Note: the PDK is modified. The flow below ran on IHP SG13G2 with a modified .lib file, in which the cells' delays, pin capacitances and power were randomly rescaled. The results are therefore not those of the original IHP SG13G2. The other PDK files (.lef, .gds, wire RC) are unchanged.

<file path="src/rtl/mod_addsub_pkg.sv">
// Shared constants and types for the pipelined modular add/subtract unit.
//
// Contents:
//   KQ, DQ         - default Kyber and Dilithium moduli
//   LANE_W, HALF_W - lane width (one Dilithium coefficient) and half width
//                    (one packed Kyber coefficient)
//   mode_t         - per-transaction operation select, encoded to match the
//                    2-bit mode port of mod_addsub_pipe
package mod_addsub_pkg;

    localparam int unsigned KQ     = 3329;
    localparam int unsigned DQ     = 8380417;
    localparam int unsigned LANE_W = 24;
    localparam int unsigned HALF_W = 12;

    typedef enum logic [1:0] {
        MODE_K_ADDSUB = 2'b00,  // Kyber: high half add, low half subtract
        MODE_D_SUB    = 2'b01,  // Dilithium: subtract
        MODE_D_ADD    = 2'b10,  // Dilithium: add
        MODE_K_ADD    = 2'b11   // Kyber: both halves add
    } mode_t;

endpackage

</file>
<file path="src/rtl/mod_addsub_lane.sv">
// One 24-bit lane of the modular add/subtract pipeline.
//
// Stage 1 registers the raw sums/differences with their carry/borrow bit
// (13 bits per Kyber half, 25 bits for the Dilithium word) together with the
// mode. Stage 2 applies a single conditional correction and registers the
// reduced result. Both stages advance only when en_i is high.
//
// Ports:
//   clk_i   - clock
//   rst_i   - synchronous active-high reset, clears both stages
//   en_i    - pipeline advance
//   mode_i  - operation for the operands presented this cycle
//   a_i     - operand A (Kyber: {hi, lo} 12-bit halves; Dilithium: 24-bit word)
//   b_i     - operand B, same packing
//   res_o   - registered result, same packing
module mod_addsub_lane
    import mod_addsub_pkg::*;
#(
    parameter int unsigned KMOD = KQ,
    parameter int unsigned DMOD = DQ
) (
    input  logic              clk_i,
    input  logic              rst_i,
    input  logic              en_i,
    input  mode_t             mode_i,
    input  logic [LANE_W-1:0] a_i,
    input  logic [LANE_W-1:0] b_i,
    output logic [LANE_W-1:0] res_o
);

    localparam int unsigned HW1 = HALF_W + 1;
    localparam int unsigned LW1 = LANE_W + 1;

    // Moduli widened by one bit so they compare directly against raw values
    // that carry the carry/borrow in their MSB.
    localparam logic [HALF_W:0] KQ_EXT = HW1'(KMOD);
    localparam logic [LANE_W:0] DQ_EXT = LW1'(DMOD);

    logic [HALF_W-1:0] a_hi, a_lo, b_hi, b_lo;

    assign a_hi = a_i[LANE_W-1:HALF_W];
    assign a_lo = a_i[HALF_W-1:0];
    assign b_hi = b_i[LANE_W-1:HALF_W];
    assign b_lo = b_i[HALF_W-1:0];

    // ------------------------------------------------------------------
    // Stage 1: raw arithmetic
    // ------------------------------------------------------------------
    logic [HALF_W:0] hi_d, hi_q;
    logic [HALF_W:0] lo_d, lo_q;
    logic [LANE_W:0] dil_d, dil_q;
    mode_t           mode_q;

    always_comb begin
        hi_d = {1'b0, a_hi} + {1'b0, b_hi};

        // Wrapping subtraction leaves the borrow in the MSB.
        if (mode_i == MODE_K_ADDSUB) begin
            lo_d = {1'b0, a_lo} - {1'b0, b_lo};
        end else begin
            lo_d = {1'b0, a_lo} + {1'b0, b_lo};
        end

        if (mode_i == MODE_D_SUB) begin
            dil_d = {1'b0, a_i} - {1'b0, b_i};
        end else begin
            dil_d = {1'b0, a_i} + {1'b0, b_i};
        end
    end

    always_ff @(posedge clk_i) begin
        if (rst_i) begin
            hi_q   <= '0;
            lo_q   <= '0;
            dil_q  <= '0;
            mode_q <= MODE_K_ADDSUB;
        end else if (en_i) begin
            hi_q   <= hi_d;
            lo_q   <= lo_d;
            dil_q  <= dil_d;
            mode_q <= mode_i;
        end
    end

    // ------------------------------------------------------------------
    // Stage 2: single conditional correction
    // ------------------------------------------------------------------
    logic [HALF_W-1:0] hi_add, lo_add, lo_sub;
    logic [LANE_W-1:0] dil_add, dil_sub;
    logic [LANE_W-1:0] res_d, res_q;

    always_comb begin
        hi_add  = HALF_W'((hi_q >= KQ_EXT) ? (hi_q - KQ_EXT) : hi_q);
        lo_add  = HALF_W'((lo_q >= KQ_EXT) ? (lo_q - KQ_EXT) : lo_q);
        // On borrow the raw value is 2^13 + d; adding q and dropping the MSB
        // yields d + q.
        lo_sub  = HALF_W'(lo_q[HALF_W] ? (lo_q + KQ_EXT) : lo_q);
        dil_add = LANE_W'((dil_q >= DQ_EXT) ? (dil_q - DQ_EXT) : dil_q);
        dil_sub = LANE_W'(dil_q[LANE_W] ? (dil_q + DQ_EXT) : dil_q);

        res_d = '0;
        unique case (mode_q)
            MODE_K_ADDSUB: res_d = {hi_add, lo_sub};
            MODE_K_ADD:    res_d = {hi_add, lo_add};
            MODE_D_SUB:    res_d = dil_sub;
            MODE_D_ADD:    res_d = dil_add;
        endcase
    end

    always_ff @(posedge clk_i) begin
        if (rst_i) begin
            res_q <= '0;
        end else if (en_i) begin
            res_q <= res_d;
        end
    end

    assign res_o = res_q;

endmodule

</file>
<file path="src/rtl/mod_addsub_pipe.sv">
// Pipelined modular add/subtract unit for the shared Kyber/Dilithium NTT
// datapath, between the butterfly multiplier and coefficient write-back.
//
// LANES independent 24-bit lanes per transaction; each lane holds two packed
// 12-bit Kyber coefficients or one 24-bit Dilithium coefficient. Two register
// stages, valid/ready handshake, and a B_DELAY-deep delay line of raw b_data
// that can replace B per transaction.
//
// Ports:
//   clk         - clock
//   rst         - synchronous active-high reset
//   in_valid    - input transaction valid
//   in_ready    - unit accepts input this cycle
//   mode        - 00 Kyber add-hi/sub-lo, 01 Dilithium sub,
//                 10 Dilithium add, 11 Kyber add-both
//   b_sel_delay - 1: B comes from the delay line output
//   a_data      - operand A, lane i at bits [24i+23:24i]
//   b_data      - operand B, same packing
//   out_valid   - result valid
//   out_ready   - downstream accepts result
//   out_data    - result, same packing
module mod_addsub_pipe #(
    parameter int unsigned LANES   = 2,
    parameter int unsigned KQ      = mod_addsub_pkg::KQ,
    parameter int unsigned DQ      = mod_addsub_pkg::DQ,
    parameter int unsigned B_DELAY = 4
) (
    input  logic                  clk,
    input  logic                  rst,
    input  logic                  in_valid,
    output logic                  in_ready,
    input  logic [1:0]            mode,
    input  logic                  b_sel_delay,
    input  logic [24*LANES-1:0]   a_data,
    input  logic [24*LANES-1:0]   b_data,
    output logic                  out_valid,
    input  logic                  out_ready,
    output logic [24*LANES-1:0]   out_data
);

    import mod_addsub_pkg::*;

    localparam int unsigned W = LANES * LANE_W;

    // ------------------------------------------------------------------
    // Handshake: the whole pipeline moves together, so bubbles are kept.
    // ------------------------------------------------------------------
    logic adv;
    logic fire;
    logic v1_q, v2_q;

    assign adv       = out_ready | ~v2_q;
    assign in_ready  = adv;
    assign fire      = in_valid & adv;
    assign out_valid = v2_q;

    always_ff @(posedge clk) begin
        if (rst) begin
            v1_q <= 1'b0;
            v2_q <= 1'b0;
        end else if (adv) begin
            v1_q <= in_valid;
            v2_q <= v1_q;
        end
    end

    // ------------------------------------------------------------------
    // B delay line: shifts on every accepted transaction, whatever its
    // b_sel_delay, so the tail is the B of B_DELAY transfers ago.
    // ------------------------------------------------------------------
    logic [W-1:0] dl_q [B_DELAY];
    logic [W-1:0] b_eff;

    always_ff @(posedge clk) begin
        if (rst) begin
            for (int i = 0; i < int'(B_DELAY); i++) begin
                dl_q[i] <= '0;
            end
        end else if (fire) begin
            dl_q[0] <= b_data;
            for (int i = 1; i < int'(B_DELAY); i++) begin
                dl_q[i] <= dl_q[i-1];
            end
        end
    end

    assign b_eff = b_sel_delay ? dl_q[B_DELAY-1] : b_data;

    // ------------------------------------------------------------------
    // Lane datapaths
    // ------------------------------------------------------------------
    mode_t mode_e;

    assign mode_e = mode_t'(mode);

    for (genvar g = 0; g < int'(LANES); g++) begin : g_lane
        mod_addsub_lane #(
            .KMOD (KQ),
            .DMOD (DQ)
        ) u_lane (
            .clk_i  (clk),
            .rst_i  (rst),
            .en_i   (adv),
            .mode_i (mode_e),
            .a_i    (a_data[g*LANE_W +: LANE_W]),
            .b_i    (b_eff[g*LANE_W +: LANE_W]),
            .res_o  (out_data[g*LANE_W +: LANE_W])
        );
    end

endmodule
</file>
<file path="config.mk">
export PLATFORM = ihp-sg13g2
export DESIGN_NAME = mod_addsub_pipe
export DESIGN_NICKNAME = d
export VERILOG_FILES = /design/src/rtl/mod_addsub_pkg.sv /design/src/rtl/mod_addsub_lane.sv /design/src/rtl/mod_addsub_pipe.sv
export SDC_FILE = /design/constraint.sdc
export NUM_CORES = 1
export LEC_CHECK = 0
export ABC_AREA = 1
export ABC_CLOCK_PERIOD_IN_PS = 3850
export BUFFER_PORTS_ARGS = -buffer_cell sg13g2_buf_2
export CAP_MARGIN = 25
export CORE_MARGIN = 20
export CORE_UTILIZATION = 42
export CTS_CLUSTER_DIAMETER = 40
export DETAILED_ROUTE_END_ITERATION = 7
export GPL_ROUTABILITY_DRIVEN = 0
export LIB_FILES = /design/modified/sg13g2_stdcell_typ_1p20V_25C.lib
export PLACE_DENSITY = 0.69
export SETUP_SLACK_MARGIN = 0.2
export SLEW_MARGIN = 40
export SYNTH_ARGS = -nofsm -noshare
export SYNTH_HDL_FRONTEND = slang
export SYNTH_HIERARCHICAL = 1
export SYNTH_SLANG_ARGS = --single-unit
export TNS_END_PERCENT = 1
</file>
<file path="constraint.sdc">
create_clock -name clk -period 3.85 [get_ports clk]
set_input_delay 0.5775 -clock clk [delete_from_list [all_inputs] [get_ports clk]]
set_output_delay 0.5775 -clock clk [all_outputs]
set_load 0.03 [all_outputs]
</file>
<file path="ihp-sg13g2_excerpts/config.mk">
# Some lines of ihp-sg13g2/config.mk
# The design's config.mk overrides what is set with ?=.
export DONT_USE_CELLS += \
sg13g2_lgcp_1 \
sg13g2_sighold \
sg13g2_slgcp_1 \
sg13g2_dfrbp_2
export IO_PLACER_V ?= Metal2
export IO_PLACER_H ?= Metal3
export MIN_ROUTING_LAYER    ?= Metal2
export MAX_ROUTING_LAYER    ?= Metal5
</file>
<file path="ihp-sg13g2_excerpts/tech.lef">
# Some lines of ihp-sg13g2/lef/sg13g2_tech.lef
LAYER Metal1
  TYPE ROUTING ;
  DIRECTION HORIZONTAL ;
  PITCH 0.42 ;
  WIDTH 0.16 ;
END Metal1
LAYER Metal2
  TYPE ROUTING ;
  DIRECTION VERTICAL ;
  PITCH 0.48 ;
  WIDTH 0.20 ;
END Metal2
LAYER Metal3
  TYPE ROUTING ;
  DIRECTION HORIZONTAL ;
  PITCH 0.42 ;
  WIDTH 0.20 ;
END Metal3
LAYER Metal4
  TYPE ROUTING ;
  DIRECTION VERTICAL ;
  PITCH 0.48 ;
  WIDTH 0.20 ;
END Metal4
LAYER Metal5
  TYPE ROUTING ;
  DIRECTION HORIZONTAL ;
  PITCH 0.42 ;
  WIDTH 0.20 ;
END Metal5
# Some lines of ihp-sg13g2/lef/sg13g2_stdcell.lef
SITE CoreSite
  CLASS CORE ;
  SIZE 0.48 BY 3.78 ;
END CoreSite
</file>
<file path="ihp-sg13g2_excerpts/setRC.tcl">
# Some lines of ihp-sg13g2/setRC.tcl
# Resistance in kohm and capacitance in pF, per um of wire. Final timing uses extracted values instead.
set_layer_rc -layer Metal2 -resistance 2.53519E-03 -capacitance 1.69121E-04
set_layer_rc -layer Metal3 -resistance 1.54329E-03 -capacitance 1.82832E-04
set_layer_rc -layer Metal4 -resistance 6.31424E-04 -capacitance 1.66454E-04
set_layer_rc -layer Metal5 -resistance 6.84051E-04 -capacitance 8.57431E-05
set_wire_rc -signal -resistance 2.07259E-03 -capacitance 1.73072E-04
set_wire_rc -clock -resistance 2.48603E-03 -capacitance 1.44812E-04
</file>
<file path="ihp-sg13g2_excerpts/modified/cells.lib">
/* Modified .lib (not the original IHP SG13G2 values) */
/* An excerpt, not the whole library; the values are the modified ones that the flow read. It holds,
   for a selection of cell families, the type with the most instances after synthesis (run 1). Some
   cells of the worst setup path after layout (run 1) are included. Some of that path's arcs have
   their delay table, with only the index points near the path's slews and loads. Of an arc's
   conditions, only those that set its delay on the path are kept. The other tables are samples, cut
   to their first index points. Everything else is left out. */
/* /design/modified/sg13g2_stdcell_typ_1p20V_25C.lib (modified) */
library (sg13g2_stdcell_typ_1p20V_25C) {
  delay_model : table_lookup;
  capacitive_load_unit (1,pf);
  leakage_power_unit : "1pW";
  time_unit : "1ns";
  voltage_unit : "1V";
  nom_voltage : 1.2;
  power_lut_template (POWER_7x7ds1) {
    variable_1 : input_transition_time;
    variable_2 : total_output_net_capacitance;
  }
  lu_table_template (TIMING_DELAY_7x7ds1) {
    variable_1 : input_net_transition;
    variable_2 : total_output_net_capacitance;
  }
  power_lut_template (passive_POWER_7x1ds1) {
    variable_1 : input_transition_time;
  }
  cell (sg13g2_a21o_1) {
    area : 12.7008;
    cell_leakage_power : 185.206;
    pin (X) {
      direction : "output";
      function : "((A1*A2)+B1)";
      max_capacitance : 0.3;
      timing () {
        related_pin : "A1";
        timing_sense : positive_unate;
        timing_type : combinational;
        cell_rise (TIMING_DELAY_7x7ds1) {
          index_1 ("0.0186, 0.0966");
          index_2 ("0.001, 0.0234, 0.039");
          values ( \
            "0.0759226, 0.142372, 0.183745", \
            "0.109644, 0.176211, 0.217564" \
          );
        }
      }
    }
    pin (A1) {
      direction : "input";
      capacitance : 0.00358721;
    }
    pin (A2) {
      direction : "input";
      capacitance : 0.00370569;
    }
    pin (B1) {
      direction : "input";
      capacitance : 0.00347375;
    }
  }
  cell (sg13g2_and2_1) {
    area : 9.072;
    cell_leakage_power : 251.826;
    pin (X) {
      direction : "output";
      function : "(A*B)";
      max_capacitance : 0.3;
      timing () {
        related_pin : "A";
        timing_sense : positive_unate;
        timing_type : combinational;
        cell_rise (TIMING_DELAY_7x7ds1) {
          index_1 ("0.0186, 0.0966");
          index_2 ("0.001, 0.0234");
          values ( \
            "0.0417674, 0.0851017", \
            "0.0620469, 0.105994" \
          );
        }
      }
    }
    pin (A) {
      direction : "input";
      capacitance : 0.00300022;
    }
    pin (B) {
      direction : "input";
      capacitance : 0.00299262;
    }
  }
  cell (sg13g2_buf_1) {
    area : 7.2576;
    cell_leakage_power : 163.269;
    pin (X) {
      direction : "output";
      function : "A";
      max_capacitance : 0.3;
      timing () {
        related_pin : "A";
        timing_sense : positive_unate;
        timing_type : combinational;
        cell_rise (TIMING_DELAY_7x7ds1) {
          index_1 ("0.0966, 0.174");
          index_2 ("0.039, 0.0648");
          values ( \
            "0.150443, 0.206458", \
            "0.167188, 0.223298" \
          );
        }
      }
    }
    pin (A) {
      direction : "input";
      capacitance : 0.00294241;
    }
  }
  cell (sg13g2_dfrbpq_1) {
    area : 48.9888;
    cell_leakage_power : 500.306;
    pin (Q) {
      direction : "output";
      function : "IQ";
      max_capacitance : 0.3;
      timing () {
        related_pin : "CLK";
        timing_sense : non_unate;
        timing_type : rising_edge;
        cell_rise (TIMING_DELAY_7x7ds1) {
          index_1 ("0.0186, 0.0966, 0.174");
          index_2 ("0.001, 0.0234, 0.039");
          values ( \
            "0.126613, 0.17946, 0.214546", \
            "0.157045, 0.210359, 0.245539", \
            "0.177837, 0.231053, 0.266224" \
          );
        }
      }
    }
    pin (CLK) {
      direction : "input";
      capacitance : 0.00265889;
      internal_power () {
        rise_power (passive_POWER_7x1ds1) {
          index_1 ("0.0186, 0.0966, 0.174");
          values ( \
            "0.0102735, 0.00991427, 0.00993882" \
          );
        }
      }
    }
    pin (D) {
      direction : "input";
      capacitance : 0.00136284;
    }
    pin (RESET_B) {
      direction : "input";
      capacitance : 0.00488319;
    }
    ff (IQ,IQN) {
      clear : "RESET_B'";
      clocked_on : "CLK";
      next_state : "D";
    }
  }
  cell (sg13g2_inv_1) {
    area : 5.4432;
    cell_leakage_power : 72.4537;
    pin (Y) {
      direction : "output";
      function : "!(A)";
      max_capacitance : 0.3;
      internal_power () {
        related_pin : "A";
        rise_power (POWER_7x7ds1) {
          index_1 ("0.0186, 0.0966, 0.174");
          index_2 ("0.001, 0.0234");
          values ( \
            "0.00122988, 0.00158155", \
            "0.00122952, 0.00138579", \
            "0.00137813, 0.00134067" \
          );
        }
      }
    }
    pin (A) {
      direction : "input";
      capacitance : 0.00352696;
    }
  }
  cell (sg13g2_inv_4) {
    area : 10.8864;
    pin (Y) {
      direction : "output";
      function : "!(A)";
      max_capacitance : 1.2;
      timing () {
        related_pin : "A";
        timing_sense : negative_unate;
        timing_type : combinational;
        cell_rise (TIMING_DELAY_7x7ds1) {
          index_1 ("0.0186, 0.0966, 0.174");
          index_2 ("0.001, 0.0936");
          values ( \
            "0.0106944, 0.0540221", \
            "0.0198822, 0.0811674", \
            "0.0243014, 0.102618" \
          );
        }
      }
    }
    pin (A) {
      direction : "input";
      capacitance : 0.013802;
    }
  }
  cell (sg13g2_mux2_1) {
    area : 18.144;
    cell_leakage_power : 275.9;
    pin (X) {
      direction : "output";
      function : "(!S*A0)+(S*A1)";
      max_capacitance : 0.3;
      timing () {
        related_pin : "S";
        timing_sense : negative_unate;
        timing_type : combinational;
        when : "(A0 * !A1)";
        cell_fall (TIMING_DELAY_7x7ds1) {
          index_1 ("0.174, 0.3294, 0.6408");
          index_2 ("0.0234, 0.039, 0.0648");
          values ( \
            "0.196956, 0.224619, 0.268855", \
            "0.22022, 0.247806, 0.292122", \
            "0.254161, 0.281819, 0.326124" \
          );
        }
      }
    }
    pin (A0) {
      direction : "input";
      capacitance : 0.00386496;
    }
    pin (A1) {
      direction : "input";
      capacitance : 0.00400961;
    }
    pin (S) {
      direction : "input";
      capacitance : 0.00701993;
    }
  }
  cell (sg13g2_nand2_1) {
    area : 7.2576;
    cell_leakage_power : 137.305;
    pin (Y) {
      direction : "output";
      function : "!(A*B)";
      max_capacitance : 0.3;
      internal_power () {
        related_pin : "B";
        rise_power (POWER_7x7ds1) {
          index_1 ("0.0186, 0.0966, 0.174");
          index_2 ("0.001, 0.0234, 0.039");
          values ( \
            "0.00122762, 0.00132047, 0.00130493", \
            "0.00113161, 0.0012348, 0.00123807", \
            "0.00120483, 0.00119599, 0.00121934" \
          );
        }
      }
    }
    pin (A) {
      direction : "input";
      capacitance : 0.00357855;
    }
    pin (B) {
      direction : "input";
      capacitance : 0.00369287;
    }
  }
  cell (sg13g2_nand3_1) {
    area : 9.072;
    pin (Y) {
      direction : "output";
      function : "!(A*B*C)";
      max_capacitance : 0.3;
      timing () {
        related_pin : "B";
        timing_sense : negative_unate;
        timing_type : combinational;
        cell_rise (TIMING_DELAY_7x7ds1) {
          index_1 ("0.0186, 0.0966, 0.174");
          index_2 ("0.001, 0.0234");
          values ( \
            "0.020676, 0.0651667", \
            "0.0399329, 0.0954961", \
            "0.0504912, 0.119983" \
          );
        }
      }
    }
    pin (A) {
      direction : "input";
      capacitance : 0.00357091;
    }
    pin (B) {
      direction : "input";
      capacitance : 0.00373177;
    }
    pin (C) {
      direction : "input";
      capacitance : 0.00369417;
    }
  }
  cell (sg13g2_nor2_1) {
    area : 7.2576;
    cell_leakage_power : 132.678;
    pin (Y) {
      direction : "output";
      function : "!(A+B)";
      max_capacitance : 0.3;
      timing () {
        related_pin : "A";
        timing_sense : negative_unate;
        timing_type : combinational;
        cell_rise (TIMING_DELAY_7x7ds1) {
          index_1 ("0.0186, 0.0966");
          index_2 ("0.001, 0.0234, 0.039");
          values ( \
            "0.0465622, 0.191938, 0.291593", \
            "0.0728278, 0.226484, 0.326474" \
          );
        }
      }
    }
    pin (A) {
      direction : "input";
      capacitance : 0.0040441;
    }
    pin (B) {
      direction : "input";
      capacitance : 0.00388235;
    }
  }
  cell (sg13g2_o21ai_1) {
    area : 9.072;
    cell_leakage_power : 178.562;
    pin (Y) {
      direction : "output";
      function : "!((A1+A2)*B1)";
      max_capacitance : 0.3;
      timing () {
        related_pin : "B1";
        timing_sense : negative_unate;
        timing_type : combinational;
        when : "(!A1 * A2)";
        cell_fall (TIMING_DELAY_7x7ds1) {
          index_1 ("0.0186, 0.0966");
          index_2 ("0.001, 0.0234, 0.039");
          values ( \
            "0.0341964, 0.140472, 0.212447", \
            "0.0574769, 0.184694, 0.257752" \
          );
        }
      }
    }
    pin (A1) {
      direction : "input";
      capacitance : 0.00330412;
    }
    pin (A2) {
      direction : "input";
      capacitance : 0.00327379;
    }
    pin (B1) {
      direction : "input";
      capacitance : 0.00314544;
    }
  }
  cell (sg13g2_or4_1) {
    area : 14.5152;
    cell_leakage_power : 254.423;
    pin (X) {
      direction : "output";
      function : "(A+B+C+D)";
      max_capacitance : 0.3;
      timing () {
        related_pin : "A";
        timing_sense : positive_unate;
        timing_type : combinational;
        cell_rise (TIMING_DELAY_7x7ds1) {
          index_1 ("0.0186, 0.0966");
          index_2 ("0.001, 0.0234, 0.039");
          values ( \
            "0.0641725, 0.130331, 0.172307", \
            "0.105098, 0.171112, 0.213102" \
          );
        }
      }
    }
    pin (A) {
      direction : "input";
      capacitance : 0.00248434;
    }
    pin (B) {
      direction : "input";
      capacitance : 0.00239726;
    }
    pin (C) {
      direction : "input";
      capacitance : 0.00236581;
    }
    pin (D) {
      direction : "input";
      capacitance : 0.002287;
    }
  }
  cell (sg13g2_tiehi) {
    area : 7.2576;
    cell_leakage_power : 113.229;
    pin (L_HI) {
      direction : "output";
      function : "1";
    }
  }
  cell (sg13g2_xnor2_1) {
    area : 14.5152;
    cell_leakage_power : 186.976;
    pin (Y) {
      direction : "output";
      function : "!(A^B)";
      max_capacitance : 0.3;
      timing () {
        related_pin : "B";
        timing_sense : non_unate;
        timing_type : combinational;
        cell_rise (TIMING_DELAY_7x7ds1) {
          index_1 ("0.0966, 0.174");
          index_2 ("0.001, 0.0234, 0.039");
          values ( \
            "0.0535618, 0.153518, 0.217641", \
            "0.0661628, 0.177853, 0.242663" \
          );
        }
      }
    }
    pin (A) {
      direction : "input";
      capacitance : 0.00758942;
    }
    pin (B) {
      direction : "input";
      capacitance : 0.00686922;
    }
  }
}
</file>
Results with the modified .lib:
# Word-level counts from Yosys, hierarchy flattened
# Memory sizes are Yosys's and may differ from the RTL's.
# Cells that the tools add are included.
word_totals:
  register_bits: 154
  ramBits: 192
  out_inout_bits: 50
  n_memories: 1
mem_list:
  columns: ["memory", "words", "word_bits", "read_ports", "rd_clocked_by_memory_dff", "wr", "line_no", "rtl"]
  rows:
  - ["dl_q", 4, 48, 4, 0, 4, "mod_addsub_pipe.sv:71", "logic [W-1:0] dl_q [B_DELAY];"]
op_classes:
  addsub: 20
  magnitude_cmp: 6
  n_eq_ne: 4
  mux: 26
  bitwise_logic: 7
  reduce_logical: 2
op_table:
  columns: ["operator", "count"]
  rows:
  - ["48-bit 2-to-1 mux", 5]
  - ["24-bit case mux with 4 select lines", 2]
  - ["24-bit 2-to-1 mux", 4]
  - ["12-bit 2-to-1 mux", 6]
  - ["12-bit by 12-bit adder with 13-bit output", 4]
  - ["13-bit by 12-bit >= comparator with 1-bit output, second input constant", 4]
  - ["24-bit by 24-bit adder with 25-bit output", 2]
  - ["25-bit by 23-bit >= comparator with 1-bit output, second input constant", 2]
  - ["25-bit 2-to-1 mux", 2]
  - ["24-bit by 24-bit subtractor with 25-bit output", 2]
  - ["24-bit by 23-bit adder with 24-bit output, second input constant", 2]
  - ["12-bit subtractor, second input constant", 4]
  - ["24-bit by 23-bit subtractor with 24-bit output, second input constant", 2]
  - ["13-bit 2-to-1 mux", 2]
  - ["12-bit by 12-bit subtractor with 13-bit output", 2]
  - ["12-bit adder, second input constant", 2]
  - ["1-bit 2-to-1 mux", 5]
  - ["1-bit OR", 5]
  - ["2-bit by 1-bit equality test with 1-bit output, second input constant", 2]
  - ["2-bit equality test, second input constant", 2]
  - ["2-bit zero test", 2]
  - ["1-bit AND", 1]
  - ["1-bit NOT", 1]

# Longest topological paths before layout
# Gate-level depths: netlist (run 1).
depth:
  word_depth: 7
  depth_mapped: 44
  mapped_depth_nobuf: 41

# Cells and area by module
# Netlist (run 1), hierarchy kept.
modules_own_cells:
  columns: ["mod", "instances", "cells_each", "area_per_inst_um2"]
  rows:
  - ["mod_addsub_lane", 2, 1375, 14333.8]
  - ["mod_addsub_pipe", 1, 943, 16991.9]

# Least setup slack after synthesis (run 1)
# No wires, ideal clock.
synth_timing:
  path_type: "input port to flip-flop"
  from: "input b_sel_delay"
  to: "register g_lane[1].u_lane.dil_q[24]"
  arrival_time_ps: 2751
  path_slack_ps: 1007
  cell_stages: 43
  path_buffers: 3
  path_cell_list: "buf_1 -> buf_4 -> buf_4 -> mux2_1 -> inv_4 -> nand2_2 -> inv_4 -> nand4_1 -> inv_1 -> nand2_2 -> inv_2 -> nand2_2 -> inv_2 -> nand2_2 -> inv_2 -> nand2_2 -> inv_2 -> nand2_2 -> [7 not listed] -> and2_2 -> nand2_2 -> inv_4 -> nand2_2 -> inv_2 -> o21ai_1 -> inv_1 -> o21ai_1 -> xnor2_1 -> nand2_1 -> nand2_1 -> inv_1 -> nand2_2 -> nand2_1 -> nand2_2 -> nand3_1 -> nand2_1 -> inv_1"
synth_between:
  elab_chain_cells: 3
  word_cells_on_any_way: 4
  cone_classes: "2 x add/sub; 2 x mux"
synth_rtl:
  columns: ["element", "line_no", "rtl"]
  rows:
  - ["start: declaration", "mod_addsub_pipe.sv:33", "input logic b_sel_delay,"]
  - ["48-bit 2-to-1 mux (*)", "mod_addsub_pipe.sv:87", "assign b_eff = b_sel_delay ? dl_q[B_DELAY-1] : b_data;"]
  - ["net b_eff[25]", "mod_addsub_pipe.sv:72", "logic [W-1:0] b_eff;"]
  - ["24-bit by 24-bit adder with 25-bit output / 24-bit by 24-bit subtractor with 25-bit output (equally long branches)", "mod_addsub_lane.sv:67, mod_addsub_lane.sv:65", null]
  - ["25-bit 2-to-1 mux (*)", "mod_addsub_lane.sv:64", "if (mode_i == MODE_D_SUB) begin"]
  - ["end signal: assignment", "mod_addsub_lane.sv:80", "dil_q <= dil_d;"]
  - ["end: declaration", "mod_addsub_lane.sv:51", "logic [LANE_W:0] dil_d, dil_q;"]
# Mark *: on every way through the listed nets, which the timed path passes. The rest lies on a longest branch.
# A chain may end at the register's enable or synchronous reset.

# Final worst setup path (run 1)
layout_timing:
  from: "input b_sel_delay"
  to: "register g_lane[0].u_lane.dil_q[23]"
layout_between:
  elab_chain_cells: 3
  word_cells_on_any_way: 4
  cone_classes: "2 x add/sub; 2 x mux"
layout_rtl:
  columns: ["element", "line_no"]
  rows:
  - ["48-bit 2-to-1 mux (*)", "mod_addsub_pipe.sv:87"]
  - ["net b_eff[1]", "mod_addsub_pipe.sv:72"]
  - ["24-bit by 24-bit adder with 25-bit output / 24-bit by 24-bit subtractor with 25-bit output (equally long branches)", "mod_addsub_lane.sv:67, mod_addsub_lane.sv:65"]
  - ["25-bit 2-to-1 mux (*)", "mod_addsub_lane.sv:64"]
  - ["end signal: assignment", "mod_addsub_lane.sv:80"]
  - ["end: declaration", "mod_addsub_lane.sv:51"]
# Marks and branches as above.

# The excerpt's cells in the synthesized netlist (run 1)
synth_cell_usage:
  columns: ["lib_cell", "count", "area_um2"]
  rows:
  - ["nand2_1", 998, 7243.1]
  - ["inv_1", 602, 3276.8]
  - ["nand3_1", 513, 4653.9]
  - ["dfrbpq_1", 346, 16950.1]
  - ["o21ai_1", 204, 1850.7]
  - ["a21o_1", 174, 2209.9]
  - ["buf_1", 109, 791.1]
  - ["xnor2_1", 62, 899.9]
  - ["mux2_1", 48, 870.9]
  - ["or4_1", 12, 174.2]
  - ["and2_1", 12, 108.9]
  - ["inv_4", 8, 87.1]
  - ["nor2_1", 4, 29.0]
  - ["tiehi", 3, 21.8]
  - ["types not in the excerpt (13)", 598, 6491.9]
  - ["total", 3693, 45659.4]

# Cell delays on the worst setup path of the routed design (run 1)
# With extracted wires. A load is pins plus wire; the timer also models wire resistance, so a delay can differ from the table's value at that load.
layout_launch:
  path_type: "input port to flip-flop"
  port_arrival_ns: 0.5775
layout_arcs:
  columns: ["lib_cell", "pins", "edge_in_out", "input_wire_delay_ns", "input_transition_ns", "load_pF", "cell_delay_ns", "out_arrival_ns"]
  rows:
  - ["buf_2", "A -> X", "rise -> rise", 0.0003, 0.0005, 0.0971, 0.1442, 0.7220]
  - ["buf_1", "A -> X", "rise -> rise", 0.0028, 0.1578, 0.0640, 0.2176, 0.9424]
  - ["mux2_1", "S -> X", "rise -> fall", 0.0008, 0.2064, 0.0297, 0.2126, 1.1558]
  - ["inv_4", "A -> Y", "fall -> rise", 0.0005, 0.0825, 0.0117, 0.0249, 1.1812]
  - ["nand2_2", "A -> Y", "rise -> fall", 0.0001, 0.0193, 0.0286, 0.0620, 1.2432]
  - ["inv_4", "A -> Y", "fall -> rise", 0.0004, 0.0655, 0.0180, 0.0261, 1.2697]
  - ["nand4_1", "A -> Y", "rise -> fall", 0.0002, 0.0210, 0.0138, 0.1123, 1.3822]
  - ["inv_1", "A -> Y", "fall -> rise", 0.0001, 0.1281, 0.0078, 0.0469, 1.4293]
  - ["nand2_2", "A -> Y", "rise -> fall", 0.0001, 0.0369, 0.0175, 0.0494, 1.4788]
  - ["inv_2", "A -> Y", "fall -> rise", 0.0002, 0.0450, 0.0083, 0.0225, 1.5014]
  - ["nand2_2", "A -> Y", "rise -> fall", 0.0001, 0.0180, 0.0206, 0.0492, 1.5507]
  - ["inv_2", "A -> Y", "fall -> rise", 0.0002, 0.0495, 0.0084, 0.0234, 1.5743]
  - ["[15 not listed]", null, null, null, null, null, null, null]
  - ["nand2_2", "A -> Y", "rise -> fall", 0.0001, 0.0197, 0.0250, 0.0565, 2.4859]
  - ["inv_2", "A -> Y", "fall -> rise", 0.0002, 0.0667, 0.0037, 0.0208, 2.5069]
  - ["o21ai_1", "B1 -> Y", "rise -> fall", 0.0000, 0.0155, 0.0120, 0.0847, 2.5916]
  - ["inv_1", "A -> Y", "fall -> rise", 0.0001, 0.1068, 0.0037, 0.0334, 2.6251]
  - ["o21ai_1", "B1 -> Y", "rise -> fall", 0.0000, 0.0255, 0.0127, 0.0928, 2.7179]
  - ["xnor2_1", "B -> Y", "fall -> rise", 0.0001, 0.1119, 0.0077, 0.0866, 2.8046]
  - ["nand2b_2", "A_N -> Y", "rise -> rise", 0.0001, 0.0808, 0.0136, 0.0828, 2.8874]
  - ["and2_1", "A -> X", "rise -> rise", 0.0000, 0.0318, 0.0082, 0.0592, 2.9466]
  - ["nand3_1", "B -> Y", "rise -> fall", 0.0000, 0.0286, 0.0048, 0.0558, 3.0024]
  - ["nand3_1", "B -> Y", "fall -> rise", 0.0000, 0.0452, 0.0045, 0.0348, 3.0373]
  - ["nand2_1", "A -> Y", "rise -> fall", 0.0000, 0.0399, 0.0046, 0.0366, 3.0739]
  - ["inv_1", "A -> Y", "fall -> rise", 0.0000, 0.0285, 0.0027, 0.0180, 3.0920]
layout_path_end:
  arrival_time_ns: 3.0920
  required_ns: 4.0314
  path_slack_ns: 0.9394

Results with the modified .lib:
==> metrics.cfg, run 1 <==
[routing]
vias_per_cell=5.451
routedWlPerCell_um=21.18
routed-wl-metal3_um=44980
metal2_length_um=46250
drt_wl_total_um=93750
drc=0
dr_total_vias=24130
initialDrtViolationCount=1167
final_antenna_net_count=0
highest_layer=Metal5
dr_wl_metal4_um=2508
first_pass_iters=5

[synthesis]
yosysTopAreaCell=dfrbpq_1
synth_top_area_share=0.3712
syn_area_mm2=0.04566
ys_warn_count=5
postSynthCellCount=3693
ys_seq_area_frac=0.3712
ys_seq_elements=346
synthTopCellsByArea=dfrbpq_1 (37%), nand2_1 (16%), nand3_1 (10%)
syn_avg_cell_area_um2=12.36
ys_types=27

[placed_design]
post-place-ws_ps=666.8
io_buffers=152
dp_hpwl_um=75000
placed_area_mm2=0.04950

[power_and_ir_drop]
peakVddDrop_v=0.01147
p_total_w=0.01206
power_density_mw_per_mm2=217.7
p_leak_nw=6416

[setup_path]
critical_path.max_fanout=8
crit_slowest_cell=buf_1
crit_path_end_kind=flop
arrival_ps=3090
r2r_slack_ps=1470
worstSetupPathType=primary input to flop
critPathMaxStageDelay_ps=220
cp.required_ps=4030
crit_path_frequent_cell=nand2_2
start_kind=primary input

[run_status]
violations=max-fanout violations
status=finished with violations

[timing]
setup_viol=0
fin_skew_ps=20.30
tightestPinTransition_ps=350.0
setup_ws_ps=939.4
drv_fanout=1
post-route-min-period_ps=2911
finalMaxSlewViolations=0
tns_ps=0
timing.fmax_mhz=343.6
slew_headroom=0.8604
rsz0062_at_grt=false
finalHoldViolCount=0
fin_crit_sh=0.7560

[global_route]
first_global_vias=23890
antenna_found_initial=0
grt_pass1_wl_um=147700
grt_use_total=0.08893
grt_max_degree=17
grt-ovfl-total=0

[clock_network]
cts_hold_buf=0
cts_root_buf=buf_16
cts_buffer_depth=3
cts_buffers=100
path_clk_slew_ps=20
cts.sinks=346
htree_num_levels=4
post-cts-setup-buffers=0
cts_resized=0
clk_latency_ps=290
cts_tree=built

[cells_and_area]
layout-drive-gt1-share=0.08111
multi_input_area_mm2=0.02331
fin_nets=4460
layout_common_cells=nand2_1 (998), inv_1 (602), nand3_1 (513)
antenna_cells=0
final-seq-area_mm2=0.01695
final_area_mm2=0.05538
area_growth_pct=21.30
layout_commonest_cell=nand2_1
n_fill_cell=6391

[min_path]
min_path_type=flop to flop

[floorplanning]
taps=0
core_mm2=0.1070
rows=86
initial_utilization=0.4266
die-width_um=369.7
die_y_um=369.7
ioPinCount=153
die_area_mm2=0.1367

[flow_run]
drv_cap=0

## synthesized netlist by cell type
library cell  instances
inv_1               602
nand3_1             513
xnor2_1              62
buf_2                47
xor2_1               30
a21oi_1              20
nand3b_1             12
dfrbpq_1            346
o21ai_1             204
mux2_1               48
buf_8                18
nand4_1             257
or2_1                 4
or4_1                12
and2_1               12
nand2_2              26
inv_2                15
nand2b_2              2
buf_1               109
a21o_1              174
buf_4                18
tiehi                 3
nand2b_1            147
inv_4                 8
nand2_1             998
and2_2                2
nor2_1                4
## registers in the layout, indices dropped and copies added (netlist names)
register	count
g_lane.u_lane/lo_q	26
out_valid	1
g_lane.u_lane/hi_q	26
v1_q	1
g_lane.u_lane/res_o	48
dl_q	192
g_lane.u_lane/dil_q	48
g_lane.u_lane/mode_q	4
## power by group
group | switching [W] | internal [W] | total [W]
sequential | 0.000191 | 0.00486 | 0.00505
clock | 0.00185 | 0.00353 | 0.00538
combinational | 0.00115 | 0.000478 | 0.00162
## stage by stage
stage / instances / utilization / hold slack, ps
floorplan: 4036 / - / 210.3
global placement: 4255 / 0.4625 / 217.1
detailed placement: 4255 / 0.4625 / 219.7
CTS: 4426 / 0.5174 / 183.7
global route: 4426 / 0.5174 / 192.5
finish: 4426 / 0.5174 / 219.5
## cell families after synthesis
logic type | count (synthesis) | share of synthesized area
other cells | 3 | 0.0004769
flops | 346 | 0.3712
mux | 48 | 0.01907
buf+inv | 817 | 0.1177
simple gates | 1989 | 0.3693
xor+xnor | 92 | 0.02925
compound gates | 398 | 0.09291
## critical path: cells and delay by family
family,cells,cell delay [ps]
XOR/XNOR,1,90
AND/OR/NAND/NOR,20,1320
AO/OA/AOI/OAI,2,170
buffers and inverters,15,690
multiplexers,1,210
## final timing paths
kind	depth (start not counted)	endpoint	from
setup / recovery	39	g_lane[0].u_lane/dil_q[23]	b_sel_delay
hold / removal	2	dl_q[0][95]	dl_q[0][47]
setup reg to reg	40	g_lane[1].u_lane/dil_q[24]	dl_q[0][168]
hold reg to reg	2	dl_q[0][95]	dl_q[0][47]
## layout make-up
type / count / area share
clock buffer: 160 / 0.1044
clock inverter: 11 / 0.001704
inverter: 625 / 0.06270
multi-input combinational: 2527 / 0.4209
sequential: 346 / 0.3061
tie: 346 / 0.04534
timing repair buffer: 411 / 0.05884
## layer usage
layer | track usage | vias up
Metal5 | 0 | -
Metal1 | - | 13280
Metal2 | 0.2022 | 10420
Metal4 | 0 | 4
Metal3 | 0.1574 | 427
Note: power is estimated with default switching activity, not from simulation.
==> run 2: changes to the inputs <==
- ABC_CLOCK_PERIOD_IN_PS: 3850 -> 2500
- PLACE_DENSITY: 0.69 -> 0.71
- clock period: 3.85 -> 2.5 ns (I/O delays scaled with it)
Results with the modified .lib:
==> metrics.cfg, run 2 (synthesized netlist as in run 1, its figures left out) <==
[run_status]
status=finished with violations
violations=max-fanout violations

[clock_network]
htree_num_levels=4
cts.sinks=346
cts_root_buf=buf_16
cts_hold_buf=0
clk_latency_ps=280
path_clk_slew_ps=20
cts_buffers=96
cts_tree=built
cts_buffer_depth=3

[floorplanning]
die_y_um=369.7
die_area_mm2=0.1367
taps=0
ioPinCount=153
core_mm2=0.1070
rows=86
initial_utilization=0.4266
die-width_um=369.7

[setup_path]
arrival_ps=2380
crit_path_frequent_cell=nand2_2
critical_path.max_fanout=8
crit_slowest_cell=mux2_2
worstSetupPathType=primary input to flop
critPathMaxStageDelay_ps=150
cp.required_ps=2680
start_kind=primary input
crit_path_end_kind=flop

[routing]
first_pass_iters=5
drc=0
dr_total_vias=24660
initialDrtViolationCount=1186
final_antenna_net_count=0
vias_per_cell=5.471
routedWlPerCell_um=21.16
drt_wl_total_um=95360

[cells_and_area]
fin_nets=4553
largest_register=dl_q
layout_common_cells=nand2_1 (991), inv_1 (602), nand3_1 (513)
antenna_cells=0
multi_input_area_mm2=0.02334
final-seq-area_mm2=0.01695
layout_commonest_cell=nand2_1
n_fill_cell=6425
area_growth_pct=21.59
layout-drive-gt1-share=0.08276
largest_reg_flops=192
final_util=0.5186

[power_and_ir_drop]
power_density_mw_per_mm2=319.3
p_total_w=0.01773
p_leak_nw=6384
peakVddDrop_v=0.02754

[placed_design]
dp_hpwl_um=76360
post-place-ws_ps=-58.90
io_buffers=152

[global_route]
first_global_vias=24500
grt_max_degree=17
grt_pass1_wl_um=150200
antenna_found_initial=0
grt-ovfl-total=0
grt_use_total=0.09013

[timing]
finalHoldViolCount=0
fin_crit_sh=0.8797
tightestPinTransition_ps=442.9
tns_ps=0
timing.fmax_mhz=454.7
rsz0062_at_grt=true
drv_fanout=1
finalMaxSlewViolations=0
setup_viol=0
post-route-min-period_ps=2199
fin_skew_ps=16.38
setup_ws_ps=300.7
slew_headroom=0.8234

[min_path]
min_path_type=flop to flop

[flow_run]
drv_cap=0

## run 2: cell count changes in the layout (fill, tap and decap cells not counted), moves of 2 or more
cell,change
buf_1,+78
mux2_2,+4
nand2_2,+7
inv_4,-2
nand2_1,-7
buf_2,+7
inv_2,+9
buf_8,+2
mux2_1,-4
buf_16,-14
## run 2: critical path, delay by kind of cell
family	cells	cell delay (ps)
simple gates	25	1270
buf+inv	16	510
mux	1	150
xor+xnor	1	60
## run 2: path summary, 6_finish.rpt
path           startpoint                    endpoint  slack, ps  cells past startpoint
max           b_sel_delay  g_lane[0].u_lane/dil_q[24]        300                     43
min           dl_q[0][86]                dl_q[0][134]        220                      2
max reg2reg  dl_q[0][168]  g_lane[1].u_lane/dil_q[24]        390                     40
min reg2reg   dl_q[0][86]                dl_q[0][134]        220                      2
## run 2: report_power, final
group          total (W)  switching (W)  internal [W]
Clock            0.00739        0.00267       0.00471
Combinational    0.00256        0.00179      0.000771
Sequential       0.00778       0.000294       0.00748
Total             0.0177        0.00475        0.0130
## run 2: layout make-up
class / instances / area share
repair buffers: 508 / 0.07396
inverters: 625 / 0.06256
multi-input cells: 2527 / 0.4205
clock inverters: 18 / 0.002484
flip-flops and latches: 346 / 0.3053
clock buffers: 137 / 0.08994
tie cells: 346 / 0.04523
## run 2: per-layer routing
| metal | track usage | vias to the layer above | wire length, um |
|---|---|---|---|
| Metal4 | 0.0006452 | 3 | 3189 |
| Metal3 | 0.1560 | 445 | 44320 |
| Metal1 | - | 13490 | - |
| Metal2 | 0.2087 | 10720 | 47810 |
| Metal5 | 0 | - | 39 |
## run 2: what timing repair did
item	in CTS	in global routing
resized for setup	0	13
setup buffers	0	19
setup endpoints to repair	0	12
## run 2: per-stage QoR
| stage | instance area (um2) | hold WS, ps | cells |
|---|---|---|---|
| after floorplan | 48270 | 210.3 | 4036 |
| after global placement | 50170 | 216.8 | 4333 |
| after detailed placement | 50170 | 219.8 | 4333 |
| after CTS | 55300 | 177.5 | 4488 |
| after global routing | 55520 | 165.4 | 4507 |
| final | 55520 | 219.6 | 4507 |
==> run 3: changes to the inputs <==
- CORE_ASPECT_RATIO: not set -> 1.25
- PLACE_DENSITY: 0.71 -> not set
Results with the modified .lib:
==> metrics.cfg, run 3 (synthesized netlist as in run 1, its figures left out) <==
[run_status]
status=finished with violations
violations=max-fanout violations

[global_route]
first_global_vias=24350
antenna_found_initial=0
grt_use_total=0.09129
grt_pass1_wl_um=150700
grt-ovfl-total=0
grt_max_degree=17

[clock_network]
cts_root_buf=buf_16
cts.sinks=346
path_clk_slew_ps=20
clk_latency_ps=290
htree_num_levels=4
cts_buffer_depth=3
cts_tree=built
cts_buffers=92

[timing]
slew_headroom=0.8596
drv_fanout=1
finalMaxSlewViolations=0
post-route-min-period_ps=2143
tightestPinTransition_ps=352.1
setup_ws_ps=357.1
rsz0062_at_grt=false
finalHoldViolCount=0
setup_viol=0
fin_skew_ps=24.35
fin_crit_sh=0.8572
timing.fmax_mhz=466.7

[cells_and_area]
layout_common_cells=nand2_1 (997), inv_1 (602), nand3_1 (513)
layout-drive-gt1-share=0.08063
layout_commonest_cell=nand2_1
fin_nets=4547
largest_reg_flops=192
largest_register=dl_q
n_fill_cell=6495
final-seq-area_mm2=0.01695
area_growth_pct=21.45
fin_cells=4502
multi_input_area_mm2=0.02332
antenna_cells=0

[routing]
metal2_length_um=48200
vias_per_cell=5.362
drc=0
routed-wl-metal3_um=44440
drt_wl_total_um=94770
dr_total_vias=24140
dr_wl_metal4_um=2106
initialDrtViolationCount=964
final_antenna_net_count=0
routedWlPerCell_um=21.05
first_pass_iters=5

[power_and_ir_drop]
power_density_mw_per_mm2=320.1
p_total_w=0.01775
peakVddDrop_v=0.02300
p_leak_nw=6347

[min_path]
whs_path_depth=2
min_from=dl_q[0][136]
min_path_type=flop to flop
min_to=dl_q[0][184]

[placed_design]
io_buffers=152
post-place-ws_ps=-67.10
dp_hpwl_um=77420
placedCellCount=4345

[floorplanning]
die-width_um=334.9
die_area_mm2=0.1369
core_mm2=0.1069
ioPinCount=153
taps=0
rows=96
die_y_um=408.6
initial_utilization=0.4269

[setup_path]
crit_path_end_kind=flop
crit_slowest_cell=mux2_2
r2r_end=g_lane[0].u_lane/dil_q[23]
critical_path.max_fanout=8
cp.required_ps=2680
r2r_cells=38
arrival_ps=2320
worstSetupPathType=primary input to flop
reg2reg_from=dl_q[0][144]
crit_path_frequent_cell=nand2_2
r2r_slack_ps=420
start_kind=primary input
critPathMaxStageDelay_ps=160

[flow_run]
drv_cap=0

==> run 3: cell types whose count changed in the layout (fill, tap and decap cells not counted), sizes merged <==
cell,delta
inv,-1
buf,-4
==> run 3: layout make-up <==
class,count,area share
clock buffers,135,0.09041
multi-input cells,2527,0.4206
inverters,625,0.06263
flip-flops and latches,346,0.3057
tie cells,346,0.04528
repair buffers,506,0.07267
clock inverters,17,0.002749
==> run 3: worst max-delay path by stage <==
stage	from	endpoint	slack (ps)	depth (start not counted)
finish	b_sel_delay	g_lane[0].u_lane/dil_q[23]	360	39
global route	dl_q[0][145]	g_lane[0].u_lane/dil_q[24]	200	40
CTS	b_sel_delay	g_lane[0].u_lane/dil_q[24]	250	40
detailed placement	b_sel_delay	g_lane[0].u_lane/dil_q[24]	-70	40
global placement	b_sel_delay	g_lane[0].u_lane/dil_q[24]	-20	40
floorplan	b_sel_delay	g_lane[1].u_lane/dil_q[23]	-4	41
==> run 3: critical path: cells and delay by family <==
kind                      cells  cell delay [ps]
muxes                         1              160
AOI/OAI and AO/OA             2              170
xor gates and xnor gates      1              100
buffers and inverters        15              420
and+or+nand+nor              20             1070
==> run 3: routing by layer <==
layer   global-route usage  part of all wire  vias up
Metal3              0.1571              0.47      388
Metal2              0.2132              0.51    10280
Metal1                   -                 -    13470
Metal5                   0           0.00027        -
Metal4                   0             0.022        5
==> run 3: what timing repair did <==
item,CTS,global route
endpoints found under the setup margin,0,8
resized for setup,0,4
hold buffers,0,0
setup buffers,0,5
==> run 3: stage by stage <==
step	util	hold slack (ps)	TNS (ps)	area, um2
6_report	0.5185	218.9	0	55450
2_1_floorplan	-	210.3	-3.713	48270
5_1_grt	0.5185	85.00	0	55450
3_5_place_dp	0.4697	219.6	-256.2	50230
4_1_cts	0.5180	151.1	0	55400
3_3_place_gp	0.4697	216.8	-30.83	50230
==> run 3: where the power goes <==
part	total, W	switching, W	internal [W]
Sequential	0.00777	0.000291	0.00748
Combinational	0.00255	0.00179	0.000766
Clock	0.00742	0.00266	0.00476
Total	0.0177	0.00474	0.0130
